This run uses the IHP SG13G2 PDK with a modified .lib file. The gates' delay, capacitance and power values were changed, so the results differ from those of the original IHP SG13G2. The other PDK files (.lef, .gds, wire RC) are unchanged.

## config.mk

```make
export PLATFORM = ihp-sg13g2
export DESIGN_NAME = obi_master_pipelined
export DESIGN_NICKNAME = d
export VERILOG_FILES = /design/src/rtl/obi_pkg.sv /design/src/rtl/obi_req_slice.sv /design/src/rtl/obi_master_pipelined.sv
export SDC_FILE = /design/constraint.sdc
export NUM_CORES = 1
export LEC_CHECK = 0
export ABC_AREA = 1
export ABC_CLOCK_PERIOD_IN_PS = 900
export BUFFER_PORTS_ARGS = -buffer_cell sg13g2_buf_1
export CORE_ASPECT_RATIO = 1.5
export CORE_MARGIN = 20
export CORE_UTILIZATION = 45
export DETAILED_ROUTE_END_ITERATION = 8
export HOLD_SLACK_MARGIN = 0.06
export LIB_FILES = /design/modified/sg13g2_stdcell_typ_1p20V_25C.lib
export PLACE_DENSITY_LB_ADDON = 0.2
export REMOVE_ABC_BUFFERS = 1
export SLEW_MARGIN = 10
export SYNTH_ARGS = -nofsm -noshare
export SYNTH_HDL_FRONTEND = slang
export SYNTH_SLANG_ARGS = --single-unit
```

## constraint.sdc

```tcl
create_clock -name clk -period 0.9 [get_ports clk]
set_clock_uncertainty 0.15 [all_clocks]
set_input_delay 0.045 -clock clk [delete_from_list [all_inputs] [get_ports clk]]
set_output_delay 0.045 -clock clk [all_outputs]
set_load 0.005 [all_outputs]
```

## src/rtl/obi_pkg.sv

```systemverilog
// ============================================================================
//  Module      : obi_pkg
//  Description : Shared types and helpers for the pipelined OBI master.
//  Revision    : 1.0 - initial release
// ============================================================================
`default_nettype none

package obi_pkg;

    // Default request layout (32-bit address / 32-bit data); wider
    // configurations supply their own layout to the request slice.
    typedef struct packed {
        logic [31:0] addr;
        logic        we;
        logic [3:0]  be;
        logic [31:0] wdata;
    } obi_req_t;

    localparam logic [5:0] OBI_ATOP_NONE = 6'b00_0000;

    typedef enum logic [0:0] {
        EMPTY = 1'b0,
        FULL  = 1'b1
    } req_state_t;

    // Number of address bits that select a byte within one data word.
    function automatic int unsigned obi_byte_off_bits(input int unsigned data_width);
        return $clog2(data_width / 8);
    endfunction

endpackage

`default_nettype wire

```

## src/rtl/obi_req_slice.sv

```systemverilog
// ============================================================================
//  Module      : obi_req_slice
//  Description : One-entry request register holding OBI fields stable until granted.
//  Revision    : 1.0 - initial release
// ============================================================================
`default_nettype none

module obi_req_slice
    import obi_pkg::*;
#(
    parameter type req_t = obi_req_t
) (
    input  logic clk,
    input  logic rst,
    input  logic in_valid,
    output logic in_ready,
    input  req_t in_req,
    input  logic can_issue,
    input  logic gnt,
    output logic out_req,
    output req_t out_data
);

    req_state_t r_state;
    req_state_t w_state_next;
    req_t       r_req;
    logic       w_load;
    logic       w_issue;

    always_ff @(posedge clk) begin
        if (rst) begin
            r_state <= EMPTY;
            r_req   <= '0;
        end else begin
            r_state <= w_state_next;
            if (w_load) begin
                r_req <= in_req;
            end
        end
    end

    // A granted entry can be replaced in the same cycle, giving one request per cycle.
    always_comb begin
        w_state_next = r_state;
        w_load       = 1'b0;
        w_issue      = 1'b0;
        out_req      = 1'b0;
        in_ready     = 1'b0;
        case (r_state)
            EMPTY: begin
                in_ready = 1'b1;
                if (in_valid) begin
                    w_load       = 1'b1;
                    w_state_next = FULL;
                end
            end
            FULL: begin
                out_req  = can_issue;
                w_issue  = can_issue && gnt;
                in_ready = w_issue;
                if (w_issue) begin
                    if (in_valid) begin
                        w_load = 1'b1;
                    end else begin
                        w_state_next = EMPTY;
                    end
                end
            end
            default: begin
                w_state_next = EMPTY;
            end
        endcase
    end

    assign out_data = r_req;

endmodule

`default_nettype wire

```

## src/rtl/obi_master_pipelined.sv

```systemverilog
// ============================================================================
//  Module      : obi_master_pipelined
//  Description : Core valid/ready to OBI master bridge with multiple in-flight transactions.
//  Revision    : 1.0 - initial release
// ============================================================================
`default_nettype none

module obi_master_pipelined
    import obi_pkg::*;
#(
    parameter int ADDR_WIDTH      = 32,
    parameter int DATA_WIDTH      = 32,
    parameter int MAX_OUTSTANDING = 2,
    parameter int REG_REQ         = 1
) (
    input  logic                                     clk,
    input  logic                                     rst,
    input  logic                                     core_valid_i,
    output logic                                     core_ready_o,
    input  logic [ADDR_WIDTH-1:0]                    core_addr_i,
    input  logic                                     core_we_i,
    input  logic [DATA_WIDTH/8-1:0]                  core_be_i,
    input  logic [DATA_WIDTH-1:0]                    core_wdata_i,
    output logic                                     resp_valid_o,
    output logic [DATA_WIDTH-1:0]                    resp_rdata_o,
    output logic                                     resp_err_o,
    output logic                                     obi_req_o,
    input  logic                                     obi_gnt_i,
    output logic [ADDR_WIDTH-1:0]                    obi_addr_o,
    output logic                                     obi_we_o,
    output logic [DATA_WIDTH/8-1:0]                  obi_be_o,
    output logic [DATA_WIDTH-1:0]                    obi_wdata_o,
    output logic [5:0]                               obi_atop_o,
    input  logic [DATA_WIDTH-1:0]                    obi_rdata_i,
    input  logic                                     obi_rvalid_i,
    input  logic                                     obi_err_i,
    output logic [$clog2(MAX_OUTSTANDING+1)-1:0]     outstanding_o,
    output logic                                     proto_err_o
);

    localparam int unsigned              c_OFF_BITS = obi_byte_off_bits(DATA_WIDTH);
    localparam int                       c_CNT_W    = $clog2(MAX_OUTSTANDING + 1);
    localparam logic [c_CNT_W-1:0]       c_MAX      = c_CNT_W'(MAX_OUTSTANDING);
    localparam logic [ADDR_WIDTH-1:0]    c_OFF_MASK = ADDR_WIDTH'((64'd1 << c_OFF_BITS) - 64'd1);

    typedef struct packed {
        logic [ADDR_WIDTH-1:0]   addr;
        logic                    we;
        logic [DATA_WIDTH/8-1:0] be;
        logic [DATA_WIDTH-1:0]   wdata;
    } req_t;

    req_t                  w_core_req;
    req_t                  w_bus_req;
    logic                  w_can_issue;
    logic                  w_issue;
    logic [c_CNT_W-1:0]    r_count;
    logic                  r_proto_err;
    logic                  r_resp_valid;
    logic [DATA_WIDTH-1:0] r_resp_rdata;
    logic                  r_resp_err;

    always_comb begin
        w_core_req       = '0;
        w_core_req.addr  = core_addr_i & ~c_OFF_MASK;
        w_core_req.we    = core_we_i;
        w_core_req.be    = core_be_i;
        w_core_req.wdata = core_wdata_i;
    end

    // A response arriving this cycle frees its slot for an issue in the same cycle.
    assign w_can_issue = (r_count < c_MAX) || obi_rvalid_i;
    assign w_issue     = obi_req_o && obi_gnt_i;

    generate
        if (REG_REQ != 0) begin : g_reg_req
            obi_req_slice #(
                .req_t (req_t)
            ) u_req_slice (
                .clk       (clk),
                .rst       (rst),
                .in_valid  (core_valid_i),
                .in_ready  (core_ready_o),
                .in_req    (w_core_req),
                .can_issue (w_can_issue),
                .gnt       (obi_gnt_i),
                .out_req   (obi_req_o),
                .out_data  (w_bus_req)
            );
        end else begin : g_passthru
            assign obi_req_o    = core_valid_i && w_can_issue;
            assign core_ready_o = obi_gnt_i && w_can_issue;
            assign w_bus_req    = w_core_req;
        end
    endgenerate

    assign obi_addr_o  = w_bus_req.addr;
    assign obi_we_o    = w_bus_req.we;
    assign obi_be_o    = w_bus_req.be;
    assign obi_wdata_o = w_bus_req.wdata;
    assign obi_atop_o  = OBI_ATOP_NONE;

    // A response with nothing in flight is flagged and never decrements the count.
    always_ff @(posedge clk) begin
        if (rst) begin
            r_count     <= '0;
            r_proto_err <= 1'b0;
        end else begin
            case ({w_issue, obi_rvalid_i})
                2'b10: r_count <= r_count + c_CNT_W'(1);
                2'b01: begin
                    if (r_count == '0) begin
                        r_proto_err <= 1'b1;
                    end else begin
                        r_count <= r_count - c_CNT_W'(1);
                    end
                end
                2'b11: begin
                    if (r_count == '0) begin
                        r_proto_err <= 1'b1;
                        r_count     <= c_CNT_W'(1);
                    end
                end
                default: r_count <= r_count;
            endcase
        end
    end

    always_ff @(posedge clk) begin
        if (rst) begin
            r_resp_valid <= 1'b0;
            r_resp_rdata <= '0;
            r_resp_err   <= 1'b0;
        end else begin
            r_resp_valid <= obi_rvalid_i;
            r_resp_err   <= obi_rvalid_i && obi_err_i;
            if (obi_rvalid_i) begin
                r_resp_rdata <= obi_rdata_i;
            end
        end
    end

    assign resp_valid_o  = r_resp_valid;
    assign resp_rdata_o  = r_resp_rdata;
    assign resp_err_o    = r_resp_err;
    assign outstanding_o = r_count;
    assign proto_err_o   = r_proto_err;

endmodule

`default_nettype wire

```

## ihp-sg13g2_excerpts/config.mk

```make
# Excerpt of ihp-sg13g2/config.mk
# The design's config.mk overrides what is set with ?=.
export DONT_USE_CELLS += \
sg13g2_lgcp_1 \
sg13g2_sighold \
sg13g2_slgcp_1 \
sg13g2_dfrbp_2
export MIN_ROUTING_LAYER    ?= Metal2
export MAX_ROUTING_LAYER    ?= Metal5
```

## ihp-sg13g2_excerpts/tech.lef

```lef
# Excerpt of ihp-sg13g2/lef/sg13g2_tech.lef
LAYER Metal1
  TYPE ROUTING ;
  DIRECTION HORIZONTAL ;
  PITCH 0.42 ;
  WIDTH 0.16 ;
END Metal1
LAYER Metal2
  TYPE ROUTING ;
  DIRECTION VERTICAL ;
  PITCH 0.48 ;
  WIDTH 0.20 ;
END Metal2
LAYER Metal3
  TYPE ROUTING ;
  DIRECTION HORIZONTAL ;
  PITCH 0.42 ;
  WIDTH 0.20 ;
END Metal3
LAYER Metal4
  TYPE ROUTING ;
  DIRECTION VERTICAL ;
  PITCH 0.48 ;
  WIDTH 0.20 ;
END Metal4
LAYER Metal5
  TYPE ROUTING ;
  DIRECTION HORIZONTAL ;
  PITCH 0.42 ;
  WIDTH 0.20 ;
END Metal5
# Excerpt of ihp-sg13g2/lef/sg13g2_stdcell.lef
SITE CoreSite
  CLASS CORE ;
  SIZE 0.48 BY 3.78 ;
END CoreSite
```

## ihp-sg13g2_excerpts/setRC.tcl

```tcl
# Excerpt of ihp-sg13g2/setRC.tcl
# Resistance in kohm and capacitance in pF, per um of wire. Final timing uses extracted values instead.
set_layer_rc -layer Metal2 -resistance 2.53519E-03 -capacitance 1.69121E-04
set_layer_rc -layer Metal3 -resistance 1.54329E-03 -capacitance 1.82832E-04
set_layer_rc -layer Metal4 -resistance 6.31424E-04 -capacitance 1.66454E-04
set_layer_rc -layer Metal5 -resistance 6.84051E-04 -capacitance 8.57431E-05
set_wire_rc -signal -resistance 2.07259E-03 -capacitance 1.73072E-04
set_wire_rc -clock -resistance 2.48603E-03 -capacitance 1.44812E-04
```

## ihp-sg13g2_excerpts/modified/cells.lib

```liberty
/* modified .lib: these are not the original PDK's values */
/* An excerpt, not the whole library; the values are the modified ones that the flow read. It holds,
   for a selection of cell families, the type with the most total area after synthesis (run 1). It
   also covers part of the worst setup path after synthesis (run 1). Delay tables are given for some
   arcs of that path, cut to the rows and columns near its slews and loads. The other tables are
   samples, cut to their first index points. Other cells, attributes and tables are omitted. */
/* /design/modified/sg13g2_stdcell_typ_1p20V_25C.lib (modified) */
library (sg13g2_stdcell_typ_1p20V_25C) {
  delay_model : table_lookup;
  capacitive_load_unit (1,pf);
  leakage_power_unit : "1pW";
  time_unit : "1ns";
  voltage_unit : "1V";
  input_threshold_pct_fall : 50;
  input_threshold_pct_rise : 50;
  nom_voltage : 1.2;
  output_threshold_pct_fall : 50;
  output_threshold_pct_rise : 50;
  slew_lower_threshold_pct_fall : 20;
  slew_lower_threshold_pct_rise : 20;
  slew_upper_threshold_pct_fall : 80;
  slew_upper_threshold_pct_rise : 80;
  power_lut_template (POWER_7x7ds1) {
    variable_1 : input_transition_time;
    variable_2 : total_output_net_capacitance;
  }
  lu_table_template (TIMING_DELAY_7x7ds1) {
    variable_1 : input_net_transition;
    variable_2 : total_output_net_capacitance;
  }
  power_lut_template (passive_POWER_7x1ds1) {
    variable_1 : input_transition_time;
  }
  cell (sg13g2_a21oi_1) {
    area : 9.072;
    cell_leakage_power : 65.2519;
    pin (Y) {
      direction : "output";
      function : "!((A1*A2)+B1)";
      max_capacitance : 0.3;
      timing () {
        related_pin : "A1";
        timing_sense : negative_unate;
        timing_type : combinational;
        cell_rise (TIMING_DELAY_7x7ds1) {
          index_1 ("0.0186, 0.0966, 0.174");
          index_2 ("0.001, 0.0234, 0.039");
          values ( \
            "0.0300225, 0.11437, 0.171991", \
            "0.0464946, 0.135144, 0.193036", \
            "0.0555114, 0.152609, 0.211238" \
          );
        }
      }
    }
    pin (A1) {
      direction : "input";
      capacitance : 0.00268239;
    }
    pin (A2) {
      direction : "input";
      capacitance : 0.00271405;
    }
    pin (B1) {
      direction : "input";
      capacitance : 0.00256168;
    }
  }
  cell (sg13g2_and2_1) {
    area : 9.072;
    cell_leakage_power : 121.097;
    pin (X) {
      direction : "output";
      function : "(A*B)";
      max_capacitance : 0.3;
      timing () {
        related_pin : "A";
        timing_sense : positive_unate;
        timing_type : combinational;
        cell_rise (TIMING_DELAY_7x7ds1) {
          index_1 ("0.0186, 0.0966");
          index_2 ("0.001, 0.0234");
          values ( \
            "0.0609937, 0.124275", \
            "0.0906082, 0.154785" \
          );
        }
      }
    }
    pin (A) {
      direction : "input";
      capacitance : 0.00300022;
    }
    pin (B) {
      direction : "input";
      capacitance : 0.00299262;
    }
  }
  cell (sg13g2_buf_1) {
    area : 7.2576;
    cell_leakage_power : 72.8092;
    pin (X) {
      direction : "output";
      function : "A";
      max_capacitance : 0.3;
    }
    pin (A) {
      direction : "input";
      capacitance : 0.00258026;
    }
  }
  cell (sg13g2_buf_8) {
    area : 23.5872;
    pin (X) {
      direction : "output";
      function : "A";
      max_capacitance : 2.4;
      timing () {
        related_pin : "A";
        timing_sense : positive_unate;
        timing_type : combinational;
        cell_rise (TIMING_DELAY_7x7ds1) {
          index_1 ("0.0186, 0.0966");
          index_2 ("0.001, 0.1872, 0.312");
          values ( \
            "0.0575465, 0.132572, 0.177755", \
            "0.0964889, 0.172726, 0.217755" \
          );
        }
      }
    }
    pin (A) {
      direction : "input";
      capacitance : 0.00976499;
    }
  }
  cell (sg13g2_dfrbpq_1) {
    area : 48.9888;
    cell_leakage_power : 245.048;
    pin (Q) {
      direction : "output";
      function : "IQ";
      max_capacitance : 0.3;
      timing () {
        related_pin : "CLK";
        timing_sense : non_unate;
        timing_type : rising_edge;
        cell_fall (TIMING_DELAY_7x7ds1) {
          index_1 ("0.0186, 0.0966");
          index_2 ("0.001, 0.0234, 0.039");
          values ( \
            "0.104914, 0.1422, 0.165737", \
            "0.130488, 0.16786, 0.19149" \
          );
        }
      }
    }
    pin (CLK) {
      direction : "input";
      capacitance : 0.00329592;
      internal_power () {
        rise_power (passive_POWER_7x1ds1) {
          index_1 ("0.0186, 0.0966");
          values ( \
            "0.0134771, 0.0130058" \
          );
        }
      }
    }
    pin (D) {
      direction : "input";
      capacitance : 0.00168935;
    }
    pin (RESET_B) {
      direction : "input";
      capacitance : 0.00605313;
    }
    ff (IQ,IQN) {
      clear : "RESET_B'";
      clocked_on : "CLK";
      next_state : "D";
    }
  }
  cell (sg13g2_inv_1) {
    area : 5.4432;
    cell_leakage_power : 28.9815;
    pin (Y) {
      direction : "output";
      function : "!(A)";
      max_capacitance : 0.3;
      timing () {
        related_pin : "A";
        timing_sense : negative_unate;
        timing_type : combinational;
        cell_rise (TIMING_DELAY_7x7ds1) {
          index_1 ("0.0186, 0.0966, 0.174");
          index_2 ("0.001, 0.0234, 0.039");
          values ( \
            "0.0170687, 0.0704644, 0.106354", \
            "0.0330617, 0.105725, 0.143044", \
            "0.0410512, 0.133655, 0.175327" \
          );
        }
      }
    }
    pin (A) {
      direction : "input";
      capacitance : 0.00335492;
    }
  }
  cell (sg13g2_nand2b_2) {
    area : 14.5152;
    pin (Y) {
      direction : "output";
      function : "!(!A_N*B)";
      max_capacitance : 0.6;
      timing () {
        related_pin : "B";
        timing_sense : negative_unate;
        timing_type : combinational;
        cell_rise (TIMING_DELAY_7x7ds1) {
          index_1 ("0.0186, 0.0966, 0.174");
          index_2 ("0.001, 0.0468");
          values ( \
            "0.0145753, 0.0622869", \
            "0.0278397, 0.093047", \
            "0.0342917, 0.117218" \
          );
        }
      }
    }
    pin (A_N) {
      direction : "input";
      capacitance : 0.00173775;
    }
    pin (B) {
      direction : "input";
      capacitance : 0.00443637;
    }
  }
  cell (sg13g2_nand3_1) {
    area : 9.072;
    cell_leakage_power : 59.2857;
    pin (Y) {
      direction : "output";
      function : "!(A*B*C)";
      max_capacitance : 0.3;
      internal_power () {
        related_pin : "C";
        rise_power (POWER_7x7ds1) {
          index_1 ("0.0186, 0.0966");
          index_2 ("0.001, 0.0234");
          values ( \
            "0.00174628, 0.00175513", \
            "0.00158863, 0.00167591" \
          );
        }
      }
    }
    pin (A) {
      direction : "input";
      capacitance : 0.00227502;
    }
    pin (B) {
      direction : "input";
      capacitance : 0.0023775;
    }
    pin (C) {
      direction : "input";
      capacitance : 0.00235354;
    }
  }
  cell (sg13g2_nor2b_1) {
    area : 9.072;
    cell_leakage_power : 115.93;
    pin (Y) {
      direction : "output";
      function : "!(A+!B_N)";
      max_capacitance : 0.3;
      timing () {
        related_pin : "B_N";
        timing_sense : positive_unate;
        timing_type : combinational;
        cell_rise (TIMING_DELAY_7x7ds1) {
          index_1 ("0.0186, 0.0966, 0.174");
          index_2 ("0.001, 0.0234");
          values ( \
            "0.0467289, 0.132079", \
            "0.0685289, 0.15404", \
            "0.0825429, 0.168172" \
          );
        }
      }
      internal_power () {
        related_pin : "B_N";
        rise_power (POWER_7x7ds1) {
          index_1 ("0.0186, 0.0966");
          index_2 ("0.001, 0.0234");
          values ( \
            "0.0038856, 0.00403455", \
            "0.00379687, 0.00398753" \
          );
        }
      }
    }
    pin (A) {
      direction : "input";
      capacitance : 0.0032743;
    }
    pin (B_N) {
      direction : "input";
      capacitance : 0.00253784;
    }
  }
  cell (sg13g2_o21ai_1) {
    area : 9.072;
    cell_leakage_power : 92.4472;
    pin (Y) {
      direction : "output";
      function : "!((A1+A2)*B1)";
      max_capacitance : 0.3;
      timing () {
        related_pin : "A1";
        timing_sense : negative_unate;
        timing_type : combinational;
        cell_rise (TIMING_DELAY_7x7ds1) {
          index_1 ("0.0186, 0.0966");
          index_2 ("0.001, 0.0234, 0.039");
          values ( \
            "0.0668415, 0.223627, 0.330984", \
            "0.0953483, 0.256032, 0.363672" \
          );
        }
      }
    }
    pin (A1) {
      direction : "input";
      capacitance : 0.00397843;
    }
    pin (A2) {
      direction : "input";
      capacitance : 0.00394191;
    }
    pin (B1) {
      direction : "input";
      capacitance : 0.00378736;
    }
  }
  cell (sg13g2_tiehi) {
    area : 7.2576;
    cell_leakage_power : 44.1302;
    pin (L_HI) {
      direction : "output";
      function : "1";
    }
  }
}
```

(results with the modified .lib)
# Word level (Yosys, flattened, before mapping)
# Index checks and enable logic that the tools add are counted.
# word_totals
out_inout_bits,114
wordCells,38
ff_bits,105
input_bits,107
# op_classes
n_addsub,2
eq_ne,5
n_mux,10
bitwise_logic,1
order_cmp,1
reduce_logical,9
# ops
operator,count
$pmux W1 S2,3
$pmux W2 S3,1
$eq A2 B2 Y1 const B,2
$mux W1,4
$mux W2,2
$ne A2 B2 Y1 const B,2
$logic_and A1 B1 Y1,3
$reduce_and A3 Y1,1
$reduce_bool A3 Y1,1
$add A2 B1 Y2 const B,1
$eq A2 B1 Y1 const B,1
$logic_not A2 Y1,1
$lt A2 B2 Y1 const B,1
$reduce_and A2 Y1,1
$reduce_or A2 Y1,1
$sub A2 B1 Y2 const B,1
$logic_or A1 B1 Y1,1
$not A1 Y1,1

# Depth between registers and ports, before layout
# Gate-level depths: netlist (run 1).
# logic_depth
word_depth,7
ltp_mapped,12
ltp_nobuf,7

# Cells and area by module
# Synthesis (run 1) repeated with hierarchy kept, for this count alone.
# hier_totals
cells_unflattened,632
area_unflattened_um2,9870.3
# modules_own_cells
mod,area_each_um2,n_inst,cells_each,seq_area_each_um2
obi_req_slice,6624.4,1,454,3429.2
obi_master_pipelined,3246.0,1,178,1812.6

# Worst setup path before layout (run 1)
# OpenSTA, ideal clock, no wires.
# synth_timing
path_type,register to register
from,"register r_count[1], in the netlist outstanding_o[1]"
to,"register g_reg_req.u_req_slice.r_req, in the netlist g_reg_req.u_req_slice.out_data[0]"
setup_time_ps,79
required_time_ps,671
stages_incl_launch_ff,11
synth_period_minus_slack_ps,858
t_arrival_ps,628
setup_slack_ps,42
path_buffers,4
cell_sequence,dfrbpq_1 -> nand2_1 -> nand2_1 -> nand2_2 -> buf_8 -> nand2_2 -> buf_8 -> buf_16 -> buf_8 -> nand2b_2 -> nor2b_1
# synth_between
elab_chain_len,5
# synth_rtl
item,line_no,source
"start, declared",obi_master_pipelined.sv:57,logic [c_CNT_W-1:0] r_count;
"start signal, assigned",obi_master_pipelined.sv:110,2'b10: r_count <= r_count + c_CNT_W'(1);
"start signal, assigned",obi_master_pipelined.sv:115,r_count <= r_count - c_CNT_W'(1);
"start signal, assigned",obi_master_pipelined.sv:121,r_count <= c_CNT_W'(1);
$lt A2 B2 Y1,obi_master_pipelined.sv:72,assign w_can_issue = (r_count < c_MAX) || obi_rvalid_i;
$logic_or A1 B1 Y1,obi_master_pipelined.sv:72,
$logic_and A1 B1 Y1,obi_req_slice.sv:59,w_issue = can_issue && gnt;
$mux W1,obi_req_slice.sv:61,if (w_issue) begin
$pmux W1 S2,obi_req_slice.sv:49,case (r_state)
"end signal, assigned",obi_req_slice.sv:37,r_req <= in_req;
"end, declared",obi_req_slice.sv:26,req_t r_req;
# No other way between the ends.
# A chain may end at the register's enable or synchronous reset.

# Worst setup path after layout (run 1)
# layout_timing
from,"register r_count[1], in the netlist outstanding_o[1]"
to,"register g_reg_req.u_req_slice.r_req, in the netlist g_reg_req.u_req_slice.out_data[17]"
# Same word-level chain as after synthesis.

# Use of the excerpt's cells after synthesis (run 1)
# synth_cells_by_type
cell_type,count,total_area_um2
dfrbpq_1,105,5143.8
nor2b_1,70,635.0
nand3_1,67,607.8
inv_1,103,560.6
a21oi_1,38,344.7
nand2b_2,20,290.3
o21ai_1,32,290.3
buf_1,29,210.5
buf_8,7,165.1
and2_1,1,9.1
tiehi,1,7.3
types not in the excerpt (10),142,1219.3
total,615,9483.9

# Cell delays on the worst setup path before layout (run 1)
# OpenSTA, ideal clock, no wires.
# synth_path_start
path_type,register to register
launch_clock_arrival_ns,0.0000
# synth_path_arcs
cell_type,pins,edge_in_out,input_slew_ns,load_cap_pF,arc_delay_ns,t_out_ns
dfrbpq_1,CLK to Q,rise to fall,0.0000,0.0168,0.1252,0.1252
nand2_1,B to Y,fall to rise,0.0408,0.0023,0.0272,0.1524
nand2_1,A to Y,rise to fall,0.0197,0.0043,0.0321,0.1845
nand2_2,A to Y,fall to rise,0.0268,0.0099,0.0258,0.2103
buf_8,A to X,rise to rise,0.0245,0.0279,0.0714,0.2816
nand2_2,A to Y,rise to fall,0.0284,0.0096,0.0359,0.3175
buf_8,A to X,fall to fall,0.0311,0.0301,0.0817,0.3992
buf_16,A to X,fall to fall,0.0280,0.0449,0.0777,0.4769
buf_8,A to X,fall to fall,0.0254,0.0436,0.0837,0.5606
nand2b_2,B to Y,fall to rise,0.0329,0.0026,0.0188,0.5794
nor2b_1,B_N to Y,rise to rise,0.0172,0.0017,0.0489,0.6283
# synth_path_end
t_arrival_ns,0.6283
required_time_ns,0.6707
setup_slack_ns,0.0424

(results with the modified .lib)
==> results.cfg, run 1 <==
[run_status]
status = finished with violations
violated_checks = hold timing, fanout limit, setup timing

[placed_design]
globalplace.congestion = 0.605
place_hpwl_um = 17600
placed_cells_incl_taps = 969
io_buffer_count = 210

[floorplanning]
initial_utilization = 0.462
die_span_y_um = 218
die_x_um = 159
die-area_um2 = 34500
core_area_um2 = 20500
number_of_well_taps = 0
std_cell_rows = 46
io_pins = 221

[route]
dr.first_iter.drc_count = 220
drt-pass1-iter-count = 4
drt_drc_violations_left = 0
route.vias.total = 5421
detail_routed_net_length_per_standard_cell_um = 23.4
via_per_inst = 4.80
finalWirelength_um = 26400
post_route_ant_nets = 0

[power]
peakVddDrop_uv = 22300
static-leakage-power_nw = 320
power.switching_mw = 2.35
cell_internal_pwr_mw = 12.3
switching_share_of_total_power = 0.160
power.total_mw = 14.7
power_density_nw_per_um2 = 946
sequentialPowerShare = 0.563
clockPowerShare = 0.317
share_comb_of_total_power = 0.120

[grt]
antenna_found_initial = 0
grt_max_degree = 17
first_global_vias = 5645
grt_pass1_wl_um = 40200
grt_overflow_total = 0
global_router_s_overall_resource_usage = 0.103

[finish]
final_nets = 1231
area_growth_pct = 63.4
multiInputGateArea_um2 = 3250
fill_cells = 856
seqCellArea_um2 = 5150
layout.core_utilization = 0.755
layout-drive-gt1-share = 0.102
num_antenna_cells = 0
layout.cells.non_filler = 1129

[clock_network]
worst_skew_pair.late_latency_ps = 320
cts_tree = done
cts.root.buffer_cell = sg13g2_buf_8
cts_max_path_buffers = 2
cts.reportedPaths.clkPinSlew_ps = 30
h-tree-depth = 4
tritoncts_num_sinks = 105
cts_buffers = 17

[timing]
timing.hold.ws_ps = -98.1
drv_fanout = 1
slew_violations = 0
tightest_slew_ps = 196
fmax_ghz = 1.00
min_period_ps = 997
timing.max_slew.rel_slack = 0.922
report.final.hold_viol_count = 2
unrepaired_setup_endpoints_after_global_routing = yes
final_min_period_over_clock_period = 1.11
setup-violations-final = 70
finalWorstSetupSlack_ps = -96.8

[hold_path]
worstHoldPathType = input pin to flop

[setup_path]
cpPeakStageDelay_ps = 130
worst-endpoint-arrival_ps = 1090
critical_path.most_common_cell = sg13g2_nand2_2
criticalPathCategory = flop to flop
path_max_fanout = 7
worst_setup_path_end_kind = flop
cell_with_the_largest_stage_delay_on_the_worst_path = sg13g2_buf_16
cp.required_ps = 1000
timing.critical_path.from_type = flop
worstPathCellList = nand2_2 > nand2_2 > nand2_2 > buf_8 > buf_8 > nand2_2 > buf_16 > buf_8 > nand2b_1 > nor2b_2

[yosys]
synth_area_leader_cell = sg13g2_dfrbpq_1
synth.yosys.warnings = 1
syn_avg_cell_area_um2 = 15.4
synthDistinctLibCells = 21
ys_ff_latch = 105
post_synth_main_area_contributors = sg13g2_dfrbpq_1 54%, sg13g2_nor2b_1 6.7%, sg13g2_nand3_1 6.4%
seq_area_frac_synth = 0.542
post-synth-top-area-fraction = 0.542
synth.cell_area_um2 = 9480
synth_cells = 615

[job]
max-cap-violations = 0
## state kept, by name, summed over array words and instances, names as in the netlist
| register | flops |
|---|---|
| g_reg_req.u_req_slice.r_state | 1 |
| resp_err_o | 1 |
| outstanding_o | 2 |
| proto_err_o | 1 |
| g_reg_req.u_req_slice.out_data | 67 |
| resp_valid_o | 1 |
| resp_rdata_o | 32 |
## path summary, 6_finish.rpt
check,from,end,slack [ps],cells past startpoint
worst min-delay path,rst,g_reg_req.u_req_slice.out_data[46]$_SDFFE_PP0P_,-100,5
worst min register to register,g_reg_req.u_req_slice.out_data[36]$_SDFFE_PP0P_,g_reg_req.u_req_slice.out_data[36]$_SDFFE_PP0P_,80,2
worst max-delay path,outstanding_o[1]$_SDFFE_PP0P_,g_reg_req.u_req_slice.out_data[17]$_SDFFE_PP0P_,-100,10
worst max register to register,outstanding_o[1]$_SDFFE_PP0P_,g_reg_req.u_req_slice.out_data[17]$_SDFFE_PP0P_,-100,10
## critical path: cells and delay by family, from the launching register on
kind,cells,cell delay (ps)
buf+inv,4,360
flops,1,120
simple gates,6,280
## cell usage after synthesis
master           count
sg13g2_and2_1        1
sg13g2_nand2b_1     48
sg13g2_o21ai_1      32
sg13g2_nand2b_2     20
sg13g2_buf_16        1
sg13g2_inv_4         2
sg13g2_nand2_1      70
sg13g2_dfrbpq_1    105
sg13g2_buf_2        10
sg13g2_tielo         1
sg13g2_nand2_2       2
sg13g2_buf_1        29
sg13g2_nand3_1      67
sg13g2_nor3_1        1
sg13g2_nor2_1        3
sg13g2_buf_4         4
sg13g2_tiehi         1
sg13g2_buf_8         7
sg13g2_inv_1       103
sg13g2_a21oi_1      38
sg13g2_nor2b_1      70
## per-layer routing
layer   part of all wire  up-vias  GRT usage  wire, µm
Metal4             0.019        3    0.00302       506
Metal5           0.00026        -          0         7
Metal1                 -     2862          -         -
Metal3              0.45      103      0.162     11800
Metal2              0.53     2453      0.261     14100
## per-stage QoR
step | hold slack (ps) | cell area [µm²] | setup slack [ps] | TNS, ps
after global placement | 25.1 | 12200 | -122 | -7030
after CTS | 23.8 | 15200 | -257 | -11370
after floorplan | -70.1 | 9720 | -266 | -17500
after global routing | -100 | 15500 | -162 | -9060
final | -98.1 | 15500 | -96.8 | -4830
after detailed placement | 25.6 | 12200 | -212 | -8770
## cells in the final DEF (no fill, tap or decap)
| cell | count |
|---|---|
| sg13g2_nor2b_2 | 18 |
| sg13g2_inv_1 | 110 |
| sg13g2_tielo | 8 |
| sg13g2_o21ai_1 | 32 |
| sg13g2_nand2_1 | 68 |
| sg13g2_nor3_1 | 1 |
| sg13g2_dlygate4sd3_1 | 126 |
| sg13g2_buf_2 | 16 |
| sg13g2_dfrbpq_1 | 102 |
| sg13g2_nand2b_2 | 20 |
| sg13g2_dfrbpq_2 | 3 |
| sg13g2_a21oi_2 | 1 |
| sg13g2_nand2b_1 | 48 |
| sg13g2_inv_4 | 2 |
| sg13g2_and2_1 | 1 |
| sg13g2_buf_8 | 26 |
| sg13g2_nand2_2 | 4 |
| sg13g2_buf_4 | 5 |
| sg13g2_nor2b_1 | 52 |
| sg13g2_dlygate4sd2_1 | 2 |
| sg13g2_a21oi_1 | 37 |
| sg13g2_nor2_1 | 3 |
| sg13g2_buf_16 | 20 |
| sg13g2_buf_1 | 252 |
| sg13g2_nand3_1 | 67 |
| sg13g2_tiehi | 105 |
## layout make-up
class,count,share of cell area
Multi-Input combinational cell,352,0.210
Timing Repair Buffer,430,0.317
Clock buffer,17,0.0484
Sequential cell,105,0.332
Tie cell,113,0.0529
Clock inverter,7,0.00246
Inverter,105,0.0376
## cells by family (layout without fill, tap and decap cells)
| logic type | after synthesis | after routing | share of synthesized area |
|---|---|---|---|
| DFF | 105 | 105 | 0.542 |
| and+or+nand+nor | 282 | 282 | 0.268 |
| other | 2 | 113 | 0.00153 |
| buffers and inverters | 156 | 559 | 0.121 |
| AOI/OAI and AO/OA | 70 | 70 | 0.0670 |
## power by group through the flow
stage,clock network (mW),logic (mW),registers [mW]
finish,4.64,1.76,8.26
global route,4.88,1.91,8.28
CTS,4.73,1.61,8.25
detailed placement,0,1.19,8.32
global placement,0,1.17,8.32
floorplan,0,0.505,8.30
## timing repair
item | 4_1_cts | 5_1_grt
setup endpoints to repair | 63 | 90
pin swaps | 1 | 2
setup buffers | 10 | 5
hold endpoints to repair | 105 | 59
gates resized for setup | 21 | 51
hold buffers | 121 | 14
Note: power is estimated with default switching activity, not from simulation.
==> run 2: changes to the inputs <==
- RECOVER_POWER: default -> 50
(results with the modified .lib)
==> results.cfg, run 2 (synthesis results as in run 1) <==
[hold_path]
min_delay_worst_endpoint = g_reg_req.u_req_slice.out_data[46]$_SDFFE_PP0P_
hold_depth = 5
worstHoldPathType = input pin to flop
min-delay-start = rst

[floorplanning]
die_span_y_um = 218
initial_utilization = 0.462
die-area_um2 = 34500
io_pins = 221
die_x_um = 159
core_area_um2 = 20500
std_cell_rows = 46
number_of_well_taps = 0

[setup_path]
cell_with_the_largest_stage_delay_on_the_worst_path = sg13g2_buf_16
criticalPathCategory = flop to flop
worst-r2r-cell-count = 10
worstReg2RegEnd = g_reg_req.u_req_slice.out_data[17]$_SDFFE_PP0P_
worstPathCellList = nand2_2 > nand2_2 > nand2_2 > buf_8 > buf_8 > nand2_2 > buf_16 > buf_8 > nand2b_1 > nor2b_2
r2r_start = outstanding_o[1]$_SDFFE_PP0P_
cp.required_ps = 1000
cpPeakStageDelay_ps = 130
timing.critical_path.from_type = flop
path_max_fanout = 7
critical_path.most_common_cell = sg13g2_nand2_2
worst_setup_path_end_kind = flop
worst-endpoint-arrival_ps = 1090
ff2ff_setup_slack_ps = -100

[route]
drt_drc_violations_left = 0
route.vias.total = 5432
drt-pass1-iter-count = 4
metal4_wirelength_um = 540
via_per_inst = 4.81
finalWirelength_um = 26400
routed-wl-metal3_um = 11800
dr.first_iter.drc_count = 227
detail_route.wirelength.metal2_um = 14100
detail_routed_net_length_per_standard_cell_um = 23.4
post_route_ant_nets = 0

[finish]
layout.cells.non_filler = 1129
layout_common_cells = 253 x sg13g2_buf_1, 126 x sg13g2_dlygate4sd3_1, 110 x sg13g2_inv_1
area_growth_pct = 63.3
layout-drive-gt1-share = 0.100
mostFrequentLayoutCell = sg13g2_buf_1
multiInputGateArea_um2 = 3250
final_nets = 1231
seqCellArea_um2 = 5150
max_ffs_per_register = 67
num_antenna_cells = 0
fill_cells = 855

[clock_network]
cts_tree = done
cts.reportedPaths.clkPinSlew_ps = 30
tritoncts_num_sinks = 105
worst_skew_pair.late_latency_ps = 320
cts_buffers = 17
cts_max_path_buffers = 2
cts.root.buffer_cell = sg13g2_buf_8
h-tree-depth = 4

[timing]
setup-violations-final = 70
drv_fanout = 1
fmax_ghz = 1.00
tightest_slew_ps = 199
final_min_period_over_clock_period = 1.11
report.final.hold_viol_count = 2
timing.hold.ws_ps = -98.0
finalWorstSetupSlack_ps = -96.8
slew_violations = 0
unrepaired_setup_endpoints_after_global_routing = yes
min_period_ps = 997
timing.max_slew.rel_slack = 0.920

[placed_design]
place_ws_ps = -212
globalplace.congestion = 0.605
place_hpwl_um = 17600
placed_cells_incl_taps = 969
io_buffer_count = 210

[run_status]
violated_checks = hold timing, fanout limit, setup timing
status = finished with violations

[grt]
grt_max_degree = 17
antenna_found_initial = 0
grt_overflow_total = 0
first_global_vias = 5645
global_router_s_overall_resource_usage = 0.103
grt_pass1_wl_um = 40200

[power]
power_density_nw_per_um2 = 946
peakVddDrop_uv = 22300
static-leakage-power_nw = 321

[job]
max-cap-violations = 0
-- run 2: area by class of cell --
class | instances | share of cell area
clock buffers | 17 | 0.0484
clock inverters | 7 | 0.00246
inverters | 105 | 0.0376
multi-input cells | 352 | 0.210
flip-flops and latches | 105 | 0.332
tie cells | 113 | 0.0529
repair buffers | 430 | 0.316
-- run 2: critical path: cells and delay by family, from the launching register on --
kind                   cells  cell delay (ps)
and+or+nand+nor            6              280
DFF                        1              120
buffers and inverters      4              360
-- run 2: repair_timing --
action	CTS	global route
setup buffers	10	5
gates resized for setup	21	51
pin swaps	1	2
setup endpoints to repair	63	90
hold endpoints to repair	105	59
hold buffers	121	14
-- run 2: stage by stage --
step / instance area [µm²] / utilization / power, mW / TNS [ps]
2_1_floorplan: 9720 / - / 8.81 / -17500
3_3_place_gp: 12200 / 0.594 / 9.48 / -7030
3_5_place_dp: 12200 / 0.596 / 9.51 / -8770
4_1_cts: 15200 / 0.740 / 14.6 / -11370
5_1_grt: 15500 / 0.755 / 15.1 / -9060
6_report: 15500 / 0.755 / 14.7 / -4830
-- run 2: report_power, final --
group	internal (mW)	switching, mW	total, mW
logic	1.05	0.701	1.76
clock network	3.10	1.54	4.64
registers	8.15	0.111	8.26
-- run 2: how the worst max path moves through the flow --
| stage | startpoint | end | cells past startpoint |
|---|---|---|---|
| 2_1_floorplan | outstanding_o[1]$_SDFFE_PP0P_ | g_reg_req.u_req_slice.out_data[16]$_SDFFE_PP0P_ | 6 |
| 3_3_place_gp | obi_rvalid_i | g_reg_req.u_req_slice.out_data[18]$_SDFFE_PP0P_ | 11 |
| 3_5_place_dp | obi_rvalid_i | resp_rdata_o[0]$_SDFFE_PP0P_ | 7 |
| 4_1_cts | outstanding_o[1]$_SDFFE_PP0P_ | core_ready_o | 8 |
| 5_1_grt | outstanding_o[1]$_SDFFE_PP0P_ | g_reg_req.u_req_slice.out_data[17]$_SDFFE_PP0P_ | 10 |
| 6_report | outstanding_o[1]$_SDFFE_PP0P_ | g_reg_req.u_req_slice.out_data[17]$_SDFFE_PP0P_ | 10 |
-- run 2: layer usage --
layer / global-route usage / vias up / part of all wire
Metal3: 0.162 / 116 / 0.45
Metal5: 0 / - / 0.00064
Metal1: - / 2860 / -
Metal2: 0.261 / 2454 / 0.53
Metal4: 0.00302 / 2 / 0.020
==> run 3: changes to the inputs <==
- TNS_END_PERCENT: default -> 5
(results with the modified .lib)
==> results.cfg, run 3 (synthesis results as in run 1) <==
[route]
metal4_wirelength_um = 483
drt-pass1-iter-count = 4
via_per_inst = 4.76
detail_routed_net_length_per_standard_cell_um = 23.5
dr.first_iter.drc_count = 200
finalWirelength_um = 26400
post_route_ant_nets = 0
routed-wl-metal3_um = 11800
detail_route.wirelength.metal2_um = 14100
drt_drc_violations_left = 0
route.vias.total = 5348

[floorplanning]
core_area_um2 = 20500
initial_utilization = 0.462
number_of_well_taps = 0
io_pins = 221
die-area_um2 = 34500
die_x_um = 159
die_span_y_um = 218
std_cell_rows = 46

[finish]
final_nets = 1225
area_growth_pct = 62.3
layout.core_utilization = 0.750
layout_common_cells = 252 x sg13g2_buf_1, 121 x sg13g2_dlygate4sd3_1, 111 x sg13g2_inv_1
num_antenna_cells = 0
layout-drive-gt1-share = 0.0997
mostFrequentLayoutCell = sg13g2_buf_1
max_ffs_per_register = 67

[setup_path]
criticalPathCategory = input pin to flop
worst_setup_path_end_kind = flop
worst-endpoint-arrival_ps = 1110
timing.critical_path.from_type = input pin
cp.required_ps = 990
path_max_fanout = 5

[clock_network]
worst_skew_pair.late_latency_ps = 320
cts_tree = done
h-tree-depth = 4
cts_buffers = 17
cts.reportedPaths.clkPinSlew_ps = 30
cts_max_path_buffers = 2
tritoncts_num_sinks = 105
cts.root.buffer_cell = sg13g2_buf_8

[placed_design]
globalplace.congestion = 0.605
place_hpwl_um = 17600
place_ws_ps = -212
io_buffer_count = 210

[job]
max-cap-violations = 0

[timing]
finalWorstSetupSlack_ps = -117
drv_fanout = 1
final_min_period_over_clock_period = 1.13
unrepaired_setup_endpoints_after_global_routing = yes
fmax_ghz = 0.983
tightest_slew_ps = 196
report.final.hold_viol_count = 1
min_period_ps = 1020
timing.hold.ws_ps = -45.6
setup-violations-final = 75
timing.setup.tns_ps = -5380
timing.max_slew.rel_slack = 0.922
slew_violations = 0

[run_status]
violated_checks = hold timing, fanout limit, setup timing
status = finished with violations

[grt]
first_global_vias = 5630
grt_max_degree = 17
grt_overflow_total = 0
antenna_found_initial = 0
global_router_s_overall_resource_usage = 0.103
grt_pass1_wl_um = 40100

[hold_path]
worstHoldPathType = input pin to flop

[power]
peakVddDrop_uv = 21800
power_density_nw_per_um2 = 951
static-leakage-power_nw = 325
==> run 3: cell count changes in the layout (fill, tap and decap cells not counted), moves of 2 or more <==
cell	previous run	this run
sg13g2_buf_8	26	17
sg13g2_dlygate4sd3_1	126	121
sg13g2_buf_2	15	19
sg13g2_buf_16	20	23
sg13g2_nor2b_1	52	50
sg13g2_nor2b_2	18	20
==> run 3: path summary, 6_finish.rpt <==
path                                                    from                                              end  slack (ps)  cells past startpoint
min                                             core_valid_i  g_reg_req.u_req_slice.out_data[66]$_SDFFE_PP0P_         -50                      4
max                                                      rst                    resp_rdata_o[18]$_SDFFE_PP0P_        -120                      7
min reg2reg  g_reg_req.u_req_slice.out_data[36]$_SDFFE_PP0P_  g_reg_req.u_req_slice.out_data[36]$_SDFFE_PP0P_          80                      2
max reg2reg                    outstanding_o[1]$_SDFFE_PP0P_  g_reg_req.u_req_slice.out_data[22]$_SDFFE_PP0P_        -100                     10
==> run 3: metal layers <==
| layer | share of wire | GRT usage |
|---|---|---|
| Metal2 | 0.54 | 0.261 |
| Metal3 | 0.45 | 0.162 |
| Metal4 | 0.018 | 0.00302 |
| Metal5 | 0.00019 | 0 |
==> run 3: where the power goes <==
group	internal [mW]	switching (mW)
registers	8.14	0.111
clock network	3.10	1.54
logic	1.04	0.699
==> run 3: timing repair <==
| item | 4_1_cts | 5_1_grt |
|---|---|---|
| setup endpoints to repair | 63 | 90 |
| endpoints found under the hold margin | 105 | 9 |
| setup buffers | 8 | 1 |
| gates resized for setup | 21 | 47 |
| pin swaps | 2 | 0 |
| hold buffers | 121 | 7 |
==> run 3: layout make-up <==
type	count	area, µm²
inverters	105	577
clock inverters	7	38.1
fillers	857	5140
flip-flops and latches	105	5150
multi-input cells	352	3260
clock buffers	17	749
repair buffers	424	4800
tie cells	113	820
==> run 3: critical path: stages <==
cell and delay [ps]:
sg13g2_buf_1 70, sg13g2_inv_1 140, sg13g2_buf_2 180, sg13g2_buf_8 100
sg13g2_dlygate4sd3_1 430, sg13g2_o21ai_1 80, sg13g2_a21oi_1 70
==> run 3: metrics by stage <==
step / area (µm²) / total power [mW] / cells
after CTS: 15200 / 14.6 / 1122
final: 15400 / 14.6 / 1123
after global routing: 15400 / 15.0 / 1123
after floorplan: 9720 / 8.81 / 675
after global placement: 12200 / 9.48 / 963
after detailed placement: 12200 / 9.51 / 969
